File: config.mk
export PLATFORM = asap7
export DESIGN_NAME = ws2812_tx
export DESIGN_NICKNAME = d
export VERILOG_FILES = /design/src/rtl/ws2812_tx.sv
export SDC_FILE = /design/constraint.sdc
export NUM_CORES = 1
export LEC_CHECK = 0
export BUFFER_PORTS_ARGS = -buffer_cell BUFx2_ASAP7_75t_R
export CORE_MARGIN = 2
export CORE_UTILIZATION = 45
export CORNER = TC
export CTS_CLUSTER_DIAMETER = 20
export DETAILED_ROUTE_END_ITERATION = 6
export HOLD_SLACK_MARGIN = 8.0
export PLACE_DENSITY_LB_ADDON = 0.08
export SLEW_MARGIN = 25
export SYNTH_ARGS = -nofsm -noshare
export SYNTH_HDL_FRONTEND = slang
export SYNTH_SLANG_ARGS = --single-unit
export TNS_END_PERCENT = 50
File: constraint.sdc
# times in ps, capacitances in fF
create_clock -name CLK -period 400 [get_ports CLK]
set_input_delay 40 -clock CLK [delete_from_list [all_inputs] [get_ports CLK]]
set_output_delay 40 -clock CLK [all_outputs]
set_load 10 [all_outputs]
File: src/rtl/ws2812_tx.sv
// ---------------------------------------------------------------------------
// ws2812_tx
//
// This module is a serial transmitter for a WS2812-style single-wire LED chain.
// On a start request it latches the 24-bit colour word {R, G, B} and reorders
// it to GRB. It then sends that word MSB-first to each of the NUM_LEDS LEDs,
// using pulse-width coded bits. After the last bit it holds the line low for
// TRST cycles so that the chain latches the data.
//
// Ports:
//   CLK    in   1  system clock
//   RST    in   1  synchronous, active-low reset
//   color  in  24  colour word {R[23:16], G[15:8], B[7:0]}
//   start  in   1  transmit request, sampled only while idle
//   busy   out  1  high while a frame (bits + latch interval) is in progress
//   done   out  1  one-cycle pulse when a frame completes
//   dout   out  1  registered serial data line to the LED chain
//
// Optional build macro:
//   AUTO_REFRESH_EN  When defined, the block keeps a copy of the last colour
//                    it transmitted. While idle, any difference between the
//                    color input and that copy starts a frame, exactly as a
//                    start request would.
// ---------------------------------------------------------------------------
module ws2812_tx #(
  parameter int T0H      = 20,
  parameter int T1H      = 40,
  parameter int TBIT     = 62,
  parameter int TRST     = 2600,
  parameter int NUM_LEDS = 8
) (
  input  logic        CLK,
  input  logic        RST,
  input  logic [23:0] color,
  input  logic        start,
  output logic        busy,
  output logic        done,
  output logic        dout
);

  // One cycle counter serves both the bit period and the latch interval.
  // Its width therefore covers the larger of the two.
  localparam int CMAX = (TRST > TBIT) ? TRST : TBIT;
  localparam int CW   = $clog2(CMAX);
  localparam int LW   = (NUM_LEDS > 1) ? $clog2(NUM_LEDS) : 1;

  localparam logic [CW-1:0] CYC_BIT_LAST = CW'(TBIT - 1);
  localparam logic [CW-1:0] CYC_RST_LAST = CW'(TRST - 1);
  localparam logic [CW-1:0] HI_ZERO      = CW'(T0H);
  localparam logic [CW-1:0] HI_ONE       = CW'(T1H);
  localparam logic [4:0]    BIT_LAST     = 5'd23;
  localparam logic [LW-1:0] LED_LAST     = LW'(NUM_LEDS - 1);

  typedef enum logic [1:0] {
    IDLE  = 2'd0,
    SEND  = 2'd1,
    LATCH = 2'd2
  } state_t;

  state_t         state_reg, state_next;
  logic [23:0]    shreg_reg, shreg_next;
  logic [4:0]     bit_idx_reg, bit_idx_next;
  logic [LW-1:0]  led_idx_reg, led_idx_next;
  logic [CW-1:0]  cyc_reg, cyc_next;
  logic           dout_reg, dout_next;
  logic           done_reg, done_next;
  logic           trigger;
  logic           cur_bit;
  logic [CW-1:0]  hi_len;
  logic [23:0]    grb;

  // The LEDs expect green first, so the R and G bytes swap places.
  genvar gi;
  generate
    for (gi = 0; gi < 8; gi++) begin : g_grb
      assign grb[16 + gi] = color[8 + gi];
      assign grb[8 + gi]  = color[16 + gi];
      assign grb[gi]      = color[gi];
    end
  endgenerate

`ifdef AUTO_REFRESH_EN
  logic [23:0] last_color_reg, last_color_next;
  assign trigger = start | (color != last_color_reg);
`else
  assign trigger = start;
`endif

  // ---------------------------------------------------------------------
  // State and datapath registers
  // ---------------------------------------------------------------------
  always_ff @(posedge CLK) begin
    if (!RST) begin
      state_reg      <= IDLE;
      shreg_reg      <= '0;
      bit_idx_reg    <= '0;
      led_idx_reg    <= '0;
      cyc_reg        <= '0;
      dout_reg       <= 1'b0;
      done_reg       <= 1'b0;
`ifdef AUTO_REFRESH_EN
      last_color_reg <= '0;
`endif
    end else begin
      state_reg      <= state_next;
      shreg_reg      <= shreg_next;
      bit_idx_reg    <= bit_idx_next;
      led_idx_reg    <= led_idx_next;
      cyc_reg        <= cyc_next;
      dout_reg       <= dout_next;
      done_reg       <= done_next;
`ifdef AUTO_REFRESH_EN
      last_color_reg <= last_color_next;
`endif
    end
  end

  // ---------------------------------------------------------------------
  // Next-state and output logic
  // ---------------------------------------------------------------------
  always_comb begin
    state_next      = state_reg;
    shreg_next      = shreg_reg;
    bit_idx_next    = bit_idx_reg;
    led_idx_next    = led_idx_reg;
    cyc_next        = cyc_reg;
    done_next       = 1'b0;
`ifdef AUTO_REFRESH_EN
    last_color_next = last_color_reg;
`endif

    case (state_reg)
      IDLE: begin
        if (trigger) begin
          state_next      = SEND;
          shreg_next      = grb;
          bit_idx_next    = '0;
          led_idx_next    = '0;
          cyc_next        = '0;
`ifdef AUTO_REFRESH_EN
          last_color_next = color;
`endif
        end
      end

      SEND: begin
        if (cyc_reg == CYC_BIT_LAST) begin
          cyc_next = '0;
          if (bit_idx_reg == BIT_LAST) begin
            bit_idx_next = '0;
            if (led_idx_reg == LED_LAST) begin
              state_next = LATCH;
            end else begin
              led_idx_next = led_idx_reg + LW'(1);
            end
          end else begin
            bit_idx_next = bit_idx_reg + 5'd1;
          end
        end else begin
          cyc_next = cyc_reg + CW'(1);
        end
      end

      LATCH: begin
        if (cyc_reg == CYC_RST_LAST) begin
          state_next = IDLE;
          cyc_next   = '0;
          done_next  = 1'b1;
        end else begin
          cyc_next = cyc_reg + CW'(1);
        end
      end

      default: begin
        state_next = IDLE;
      end
    endcase
  end

  // dout is a register. The level it should show next cycle is decoded from
  // the next-state counters. This lets the high phase of bit 0 appear in the
  // very first cycle after the start is accepted.
  assign cur_bit   = shreg_next[BIT_LAST - bit_idx_next];
  assign hi_len    = cur_bit ? HI_ONE : HI_ZERO;
  assign dout_next = (state_next == SEND) && (cyc_next < hi_len);

  assign busy = (state_reg != IDLE);
  assign done = done_reg;
  assign dout = dout_reg;

endmodule

==> results.rst, run 1 <==
.. list-table::
   :header-rows: 1

   * - Metric
     - Value
   * - Portion of the post-synthesis area used by sequential elements
     - 33.78%
   * - R2R depth
     - 8
   * - Pin count of the biggest net entering global routing
     - 28
   * - Hold violation count in the final report
     - 0
   * - Synthesized-area fraction occupied by ao, oa, aoi and oai cells
     - 29.80%
   * - Leakage
     - 0.04260 µW
   * - Remaining global-route overflow
     - 0
   * - Dominant combinational cell family by area after synthesis
     - simple AND/OR/NAND/NOR gates
   * - Endpoint of the lowest-slack register-to-register path
     - dout
   * - Number of buffers inserted by port buffering
     - 29
   * - Worst slew margin
     - 66.52%
   * - I/O pin cnt
     - 30
   * - Fin Setup TNS
     - 0 ps
   * - DRT Wirelength
     - 875 µm
   * - Die ar.
     - 184.8 µm²
   * - Critical path capture point type
     - register
   * - Clock tree from TritonCTS
     - done
   * - Syn Std Cell Area
     - 41.44 µm²
   * - Number of library cell types mapped by synthesis
     - 31
   * - Post-layout minimum cycle time
     - 383.6 ps
   * - Number of warnings issued by yosys
     - 1
   * - Result of the run
     - complete, no violations
   * - Reg2reg start
     - cyc_reg[5]
   * - Count of final max-slew check failures
     - 0
   * - Clock Sink Count
     - 48
   * - Remaining DRCs
     - 0
   * - Largest cells by area after synthesis
     - DFFHQNx1 (34%), NOR2x1 (7.4%), OA21x2 (6.9%)
   * - Number of buffers on the longest clock path
     - 2
   * - Number of standard cells after synthesis
     - 328
   * - Final setup margin
     - 16.43 ps
   * - Hold Crit Start
     - color[9]
   * - Peak supply drop
     - 1.622 mV
   * - Area after detailed placement
     - 45.72 µm²
   * - Area of the core
     - 87.25 µm²
   * - Detailed-routing iteration count for the pre-antenna-repair pass
     - 4
   * - Hold Path Sink
     - shreg_reg[17]
   * - Final worst-path cycle share
     - 95.89%
   * - Core Rows
     - 34
   * - Hold crit path type
     - in -> reg
   * - Post-layout util
     - 54.31%
   * - Number of H-tree levels
     - 2
   * - Total half-perimeter wirelength after legalization and detailed placement
     - 674 µm
   * - Hold Crit Depth
     - 4
   * - Resized Gates After CTS
     - 0
   * - Floorplan die width
     - 13.60 µm
   * - Initial core utilization
     - 47.49%
   * - Number of flip-flops in the largest register
     - 24
   * - Critical Path RT
     - 467 ps
   * - GRT Resource Usage Total
     - 5.822%
   * - Timing-limited maximum frequency
     - 2607 MHz
   * - Area taken by flip-flops and latches
     - 14.00 µm²
   * - Measured slew at the worst slew-check pin
     - 107.1 ps
   * - Layout Area Growth over Synthesis
     - 14.36%
   * - Number of DRC violations after detailed-routing iteration 0
     - 85
   * - Clock buffers created by TritonCTS
     - 5
   * - FF-to-FF setup slack
     - 16 ps
   * - Height of the die
     - 13.60 µm
   * - Wire length of the first global-routing pass
     - 1420 µm
   * - Startpoint types
     - register
   * - Final worst clock skew
     - 6.342 ps
   * - Setup repair after global routing missed its margin
     - no
   * - Via count of the first global-routing pass
     - 2956
   * - Vias per cell
     - 7.067
   * - Final net count
     - 404
   * - Worst skew pair latency
     - 61 ps
   * - Final count of negative-setup-slack endpoints
     - 0
   * - Routed via count
     - 3152
   * - Weighted congestion at the end of routability-driven global placement
     - 0.5987
   * - Seq cells post-synth
     - 48
   * - Area taken by multi-input logic gates
     - 25.03 µm²
   * - Synth Net Count
     - 355
   * - Share of synthesized cell area in and, or, nand and nor gates
     - 30.23%
   * - Adder-cell share of the synthesized area
     - 0%
   * - Root buf cell
     - BUFx2
   * - CP Max Fanout
     - 8
   * - Summed area of non-filler cells in the final layout
     - 47.39 µm²
   * - Setup slack after placement
     - 19.24 ps
   * - Post-synth top area share
     - 33.78%
   * - Category of the critical setup timing path
     - reg -> reg
   * - MaxCap Viol Count
     - 0
   * - Xor and xnor area share after synthesis
     - 0.3871%
   * - Reg clk slew, reported paths
     - 48 ps
   * - Signal arrival time at the worst endpoint
     - 451 ps
   * - Share of layout cells above drive strength 1
     - 37.83%
   * - Power per cell area
     - 5903 nW/µm²
   * - Average cell area after synthesis
     - 0.1263 µm²
   * - Biggest area consumer among synthesized cells
     - DFFHQNx1
   * - Antenna cell count
     - 0
   * - Post-route ant nets
     - 0
   * - Routed wire length per instance
     - 1.962 µm
   * - Final-layout fill cell count
     - 488
## where the power goes
group | total [µW] | switching, µW | internal (µW)
sequential | 153 | 3.92 | 149
combinational | 57.8 | 30.8 | 26.9
clock | 68.7 | 51.4 | 17.4
total | 280 | 86.1 | 194
## worst max-delay path by stage
stage	slack, ps	end	cells past startpoint	from
2_1_floorplan	18	dout	9	cyc_reg[8]
3_3_place_gp	22	dout	7	cyc_reg[5]
3_5_place_dp	19	dout	7	cyc_reg[5]
4_1_cts	20	dout	7	cyc_reg[5]
5_1_grt	8	dout	8	cyc_reg[5]
6_report	16	dout	8	cyc_reg[5]
## what timing repair did
action                    CTS  global route
hold endpoints to repair   14             0
setup buffers               0             0
hold buffers               14             0
## per-stage QoR
step,instances,total power [µW],hold slack (ps)
after global placement,424,215.1,57.73
final,446,279.7,9.532
after global routing,446,288.2,9.005
after detailed placement,424,215.2,58.74
after CTS,446,281.4,8.263
after floorplan,328,203.6,48.01
## worst max-delay path, cell delays in order (launching register included)
cell and delay [ps]:
DFFHQNx1 69, OR4x1 56, OR5x1 58, OA22x2 37, AND2x2 35, OA211x2 35
OA211x2 31, OR4x1 41, OA31x2 25
## layout make-up
cell class,count,share of cell area (%)
timing repair buffer,63,10.43
sequential,48,29.54
clock inverter,3,0.5846
clock buffer,5,0.7692
inverter,18,1.662
multi-input combinational,241,52.83
tap,68,4.185
## kinds of logic after synthesis
logic type	count (synthesis)
XOR/XNOR	1
AND/OR/NAND/NOR	130
flip-flops	48
AO/OA/AOI/OAI	110
buffers and inverters	39
## cells in the mapped netlist, drive strengths merged
library cell  instances
DFFHQN               48
NOR2                 35
AO21                 28
OA21                 28
NAND2                27
OA211                22
BUF                  21
INV                  18
OR4                  13
AND3                 12
AND2                 11
OR3                  10
AOI211                9
AOI21                 9
OAI21                 8
AND4                  6
OR2                   5
AND5                  4
NAND3                 3
OR5                   3
OA22                  2
AO221                 1
AO32                  1
NOR3                  1
OA31                  1
OAI22                 1
XNOR2                 1
## cell usage in the layout (no fill, tap or decap), drive strengths merged
cell and instances:
AND4 6, AND5 4, OA31 1, AO21 28, AO221 1, BUF 68, NOR2 35, OR2 5
OA21 28, NOR3 1, OAI22 1, NAND2 27, OAI21 8, AOI211 9, AOI21 9, AND2 11
AND3 12, OR5 3, AO32 1, OA22 2, NAND3 3, DFFHQN 48, INV 21, XNOR2 1
OR3 10, OA211 22, OR4 13
## metal layers
metal / up-vias / GRT usage (%) / wire (µm)
M4: 22 / 1.630 / 59
M7: - / 0 / 0
M5: 0 / 1.536 / 30
M3: 154 / 10.78 / 377
M1: 1276 / - / -
M6: 0 / 0 / 0
M2: 1700 / 14.36 / 407
Power figures use the tool's default switching activity.
==> run 2, diff against run 1 <==
- CORE_UTILIZATION: 45 -> 55
==> results.rst, run 2 (synthesized netlist as in run 1, its figures left out) <==
.. list-table::
   :header-rows: 1

   * - Metric
     - Value
   * - Peak supply drop
     - 1.500 mV
   * - Number of flip-flops in the largest register
     - 24
   * - Timing-limited maximum frequency
     - 2573 MHz
   * - Final net count
     - 404
   * - Weighted congestion at the end of routability-driven global placement
     - 0.6158
   * - Post-layout minimum cycle time
     - 388.7 ps
   * - Die ar.
     - 160.8 µm²
   * - Amount of wire on M4 after detailed routing
     - 97 µm
   * - Net switching fraction of the power
     - 30.57%
   * - Number of buffers inserted by port buffering
     - 29
   * - Critical path capture point type
     - register
   * - Startpoint types
     - register
   * - Vias per cell
     - 7.216
   * - Most Frequent Cell on Critical Path
     - OR4x1
   * - Net switching power of the design
     - 85.26 µW
   * - Power per cell area
     - 5909 nW/µm²
   * - Endpoint of the lowest-slack register-to-register path
     - dout
   * - Kind of cell adding the most delay to the critical path
     - simple AND/OR/NAND/NOR gates
   * - Core Rows
     - 31
   * - Remaining DRCs
     - 0
   * - Number of buffers on the longest clock path
     - 2
   * - Hold Crit Start
     - color[17]
   * - M2 Routed Length
     - 347 µm
   * - GRT Resource Usage Total
     - 6.345%
   * - Relative contribution of combinational cells to total power
     - 20.6%
   * - Internal power
     - 193.6 µW
   * - Clock Power Share
     - 24.4%
   * - Pin count of the biggest net entering global routing
     - 40
   * - Commonest cells after routing, fill and taps aside
     - BUFx2 (49), DFFHQNx1 (48), NOR2x1 (35)
   * - Fin Setup TNS
     - 0 ps
   * - Signal arrival time at the worst endpoint
     - 451 ps
   * - Root buf cell
     - BUFx2
   * - Leakage
     - 0.04262 µW
   * - Clock Sink Count
     - 48
   * - Wire length of the first global-routing pass
     - 1381 µm
   * - Number of H-tree levels
     - 2
   * - Cell with the largest stage delay on the worst path
     - DFFHQNx1
   * - FF-to-FF setup slack
     - 11 ps
   * - Antenna cell count
     - 0
   * - Post-route ant nets
     - 0
   * - Count of final max-slew check failures
     - 0
   * - Critical Path RT
     - 462 ps
   * - Measured slew at the worst slew-check pin
     - 95.02 ps
   * - MaxCap Viol Count
     - 0
   * - Resized Gates After CTS
     - 0
   * - Area of the core
     - 71.86 µm²
   * - Routed via count
     - 3175
   * - Cell breakdown of the critical path
     - OR4x1, OR5x1, OR4x1, OA211x2, OA211x2, OR4x1, OA31x2
   * - Hold crit path type
     - in -> reg
   * - Setup repair after global routing missed its margin
     - no
   * - Number of DRC violations after detailed-routing iteration 0
     - 84
   * - Hold violation count in the final report
     - 0
   * - Reg2reg start
     - cyc_reg[3]
   * - Worst skew pair latency
     - 60 ps
   * - I/O pin cnt
     - 30
   * - CP bufs+invs
     - 0
   * - DR WL M3
     - 370 µm
   * - Initial core utilization
     - 57.66%
   * - Clock buffers created by TritonCTS
     - 5
   * - Max stage delay on crit path
     - 72 ps
   * - Category of the critical setup timing path
     - reg -> reg
   * - Hold Path Sink
     - shreg_reg[9]
   * - Floorplan die width
     - 12.68 µm
   * - Via count of the first global-routing pass
     - 2830
   * - Worst slew margin
     - 70.31%
   * - Reg clk slew, reported paths
     - 48 ps
   * - Remaining global-route overflow
     - 0
   * - Result of the run
     - complete, no violations
   * - Final worst clock skew
     - 7.061 ps
   * - Clock tree from TritonCTS
     - done
   * - R2R depth
     - 7
   * - Commonest non-fill, non-tap cell in the layout
     - BUFx2
   * - Hold Crit Depth
     - 4
   * - Share of layout cells above drive strength 1
     - 37.83%
   * - Height of the die
     - 12.68 µm
   * - Layout Area Growth over Synthesis
     - 13.90%
   * - Sequential Power Share
     - 54.9%
   * - Post-layout util
     - 65.67%
   * - DRT Wirelength
     - 846 µm
   * - Final worst-path cycle share
     - 97.17%
   * - Detailed-routing iteration count for the pre-antenna-repair pass
     - 3
   * - CP Max Fanout
     - 7
   * - Routed wire length per instance
     - 1.923 µm
   * - Crit path launch
     - cyc_reg[3]
   * - Total half-perimeter wirelength after legalization and detailed placement
     - 641.8 µm
   * - Final count of negative-setup-slack endpoints
     - 0
==> run 2: power groups by stage <==
stage	Clock [µW]	Sequential, µW	Combinational [µW]
floorplan	0	159	44.5
finish	68.1	153	57.6
CTS	69.3	153	57.4
global placement	0	160	54.9
global route	73.4	154	60.4
detailed placement	0	160	54.8
==> run 2: worst max-delay path by stage <==
stage | end | depth (start not counted) | slack, ps
2_1_floorplan | dout | 9 | 18
3_3_place_gp | dout | 7 | 23
3_5_place_dp | dout | 7 | 18
4_1_cts | dout | 7 | 15
5_1_grt | dout | 7 | 4
6_report | dout | 7 | 11
==> run 2: metal layers <==
layer	share of wire (%)	global-route usage (%)
M7	0	0
M6	0	0
M5	3.5	1.775
M4	11	2.269
M3	44	11.46
M2	41	15.48
==> run 2: cell type report <==
type                            count  area (µm²)
Multi-Input combinational cell    241       25.03
Fill cell                         429       24.67
Sequential cell                    48       14.00
Timing Repair Buffer               63       4.928
Tap cell                           62       1.808
Inverter                           18      0.7873
Clock buffer                        5      0.3645
Clock inverter                      3      0.2770
==> run 2: worst register-to-register path, stage by stage (launching register included) <==
cell      delay [ps]
DFFHQNx1          72
OR4x1             55
OR5x1             65
OR4x1             42
OA211x2           49
OA211x2           45
OR4x1             40
OA31x2            25
==> run 2: through the flow <==
step	power [µW]	worst slack, ps	hold WS, ps	instances	area [µm²]
2_1_floorplan	203.6	18.48	48.01	328	41.44
3_5_place_dp	214.5	17.55	58.16	417	45.46
4_1_cts	279.9	14.63	8.505	439	47.12
6_report	278.9	11.30	9.042	440	47.20
3_3_place_gp	214.5	23.12	57.54	417	45.46
5_1_grt	287.5	4.244	8.510	440	47.20
==> run 2: repair_timing <==
item                      4_1_cts  5_1_grt
hold endpoints to repair       14        1
hold buffers                   14        1
setup buffers                   0        0
==> run 3, diff against run 2 <==
- CELL_PAD_IN_SITES_DETAIL_PLACEMENT: not set -> 1
- CELL_PAD_IN_SITES_GLOBAL_PLACEMENT: not set -> 1
- CORE_UTILIZATION: 55 -> 47
- SETUP_SLACK_MARGIN: not set -> 50.0
==> results.rst, run 3 (synthesized netlist as in run 1, its figures left out) <==
.. list-table::
   :header-rows: 1

   * - Metric
     - Value
   * - DR WL M3
     - 445 µm
   * - Remaining global-route overflow
     - 0
   * - GRT Resource Usage Total
     - 6.498%
   * - Hold crit path type
     - in -> reg
   * - Clock buffers created by TritonCTS
     - 5
   * - Clock Sink Count
     - 48
   * - Hold violation count in the final report
     - 0
   * - M2 Routed Length
     - 394 µm
   * - Number of buffers inserted by port buffering
     - 29
   * - Core Rows
     - 34
   * - Setup slack after placement
     - 18.00 ps
   * - Height of the die
     - 13.39 µm
   * - Power per cell area
     - 5804 nW/µm²
   * - Number of flip-flops in the largest register
     - 24
   * - Leakage
     - 0.04527 µW
   * - Setup repair after global routing missed its margin
     - yes
   * - Initial core utilization
     - 48.60%
   * - Final setup margin
     - 24.73 ps
   * - Count of final max-slew check failures
     - 0
   * - Routed via count
     - 3266
   * - Fin Setup TNS
     - 0 ps
   * - Worst skew pair latency
     - 60 ps
   * - Hold Path Sink
     - shreg_reg[9]
   * - Post-route ant nets
     - 0
   * - Critical Path RT
     - 462 ps
   * - FF-to-FF setup slack
     - 25 ps
   * - Category of the critical setup timing path
     - reg -> reg
   * - Antenna cell count
     - 0
   * - Weighted congestion at the end of routability-driven global placement
     - 0.5689
   * - Die ar.
     - 179.3 µm²
   * - Number of DRC violations after detailed-routing iteration 0
     - 101
   * - Vias per cell
     - 7.178
   * - WHS
     - 10.38 ps
   * - Final worst clock skew
     - 6.671 ps
   * - Via count of the first global-routing pass
     - 3094
   * - Root buf cell
     - BUFx2
   * - Floorplan die width
     - 13.39 µm
   * - Startpoint types
     - register
   * - Detailed-routing iteration count for the pre-antenna-repair pass
     - 2
   * - Final worst-path cycle share
     - 93.82%
   * - Hold Crit Start
     - color[17]
   * - Reg clk slew, reported paths
     - 50 ps
   * - I/O pin cnt
     - 30
   * - Clock tree from TritonCTS
     - done
   * - DRT Wirelength
     - 971 µm
   * - CP Max Fanout
     - 7
   * - Measured slew at the worst slew-check pin
     - 93.54 ps
   * - Final count of negative-setup-slack endpoints
     - 0
   * - Routed wire length per instance
     - 2.134 µm
   * - Final-layout fill cell count
     - 646
   * - Hold Crit Depth
     - 4
   * - Signal arrival time at the worst endpoint
     - 437 ps
   * - Layout Area Growth over Synthesis
     - 16.86%
   * - Endpoint of the lowest-slack register-to-register path
     - dout
   * - Total half-perimeter wirelength after legalization and detailed placement
     - 710.6 µm
   * - Worst slew margin
     - 70.77%
   * - Peak supply drop
     - 1.361 mV
   * - Post-layout minimum cycle time
     - 375.3 ps
   * - Commonest cells after routing, fill and taps aside
     - BUFx2 (49), DFFHQNx1 (48), NOR2x1 (35)
   * - R2R depth
     - 7
   * - Reg2reg start
     - cyc_reg[2]
   * - Commonest non-fill, non-tap cell in the layout
     - BUFx2
   * - Number of H-tree levels
     - 2
   * - Number of buffers on the longest clock path
     - 2
   * - Timing-limited maximum frequency
     - 2665 MHz
   * - Number of placed instances, taps included
     - 422
   * - Pin count of the biggest net entering global routing
     - 49
   * - Result of the run
     - complete, no violations
   * - Critical path capture point type
     - register
   * - Final net count
     - 413
   * - Cell Count, Final, Fillers Out
     - 455
   * - Remaining DRCs
     - 0
   * - Wire length of the first global-routing pass
     - 1532 µm
   * - Area of the core
     - 85.26 µm²
   * - Share of layout cells above drive strength 1
     - 39.79%
   * - Amount of wire on M4 after detailed routing
     - 96 µm
   * - MaxCap Viol Count
     - 0
## run 3: changes by cell type in the layout (fill, tap and decap cells not counted), sizes merged
cell	delta
BUF	+9
## run 3: per-stage QoR
step	power [µW]	instance area [µm²]	util, %
floorplan	203.8	41.49	-
global placement	214.8	45.62	53.51
detailed placement	215.4	45.62	53.51
CTS	282.1	47.94	56.22
global route	289.4	48.42	56.79
finish	281.0	48.42	56.79
## run 3: layout make-up
cell class | count | area, µm² | area share, %
clock buffer | 5 | 0.3645 | 0.7528
clock inverter | 3 | 0.2770 | 0.5721
inverter | 18 | 0.7873 | 1.626
multi-input combinational | 241 | 25.18 | 52.00
sequential | 48 | 14.00 | 28.91
tap | 68 | 1.983 | 4.095
timing repair buffer | 72 | 5.832 | 12.04
## run 3: timing repair
action	4_1_cts	5_1_grt
setup endpoints to repair	1	1
pin swaps	1	5
setup buffers	6	4
hold endpoints to repair	15	0
hold buffers	15	0
resized for setup	1	2
## run 3: how the worst max path moves through the flow
| stage | endpoint | startpoint |
|---|---|---|
| floorplan | dout | cyc_reg[2] |
| global placement | dout | cyc_reg[4] |
| detailed placement | dout | cyc_reg[3] |
| CTS | dout | cyc_reg[4] |
| global route | dout | cyc_reg[2] |
| finish | dout | cyc_reg[2] |
## run 3: power breakdown
group	internal, µW	switching [µW]
logic	27.2	31.3
clock network	17.4	51.8
registers	149	3.91
## run 3: critical path, cell delays in order (launching register included)
cell and delay [ps]:
DFFHQNx1 63, OR4x1 53, OR5x1 64, OR4x1 38, OA211x2 48, OA211x2 41
OR4x1 42, OA31x2 26
## run 3: metal layers
metal  global-route usage (%)  vias up  share of wire [%]
M7                          0        -                  0
M6                          0        0                  0
M5                      1.920        0                3.4
M4                      1.897       28                9.9
M3                      12.00      166                 46
M2                      15.78     1778                 41
M1                          -     1294                  -
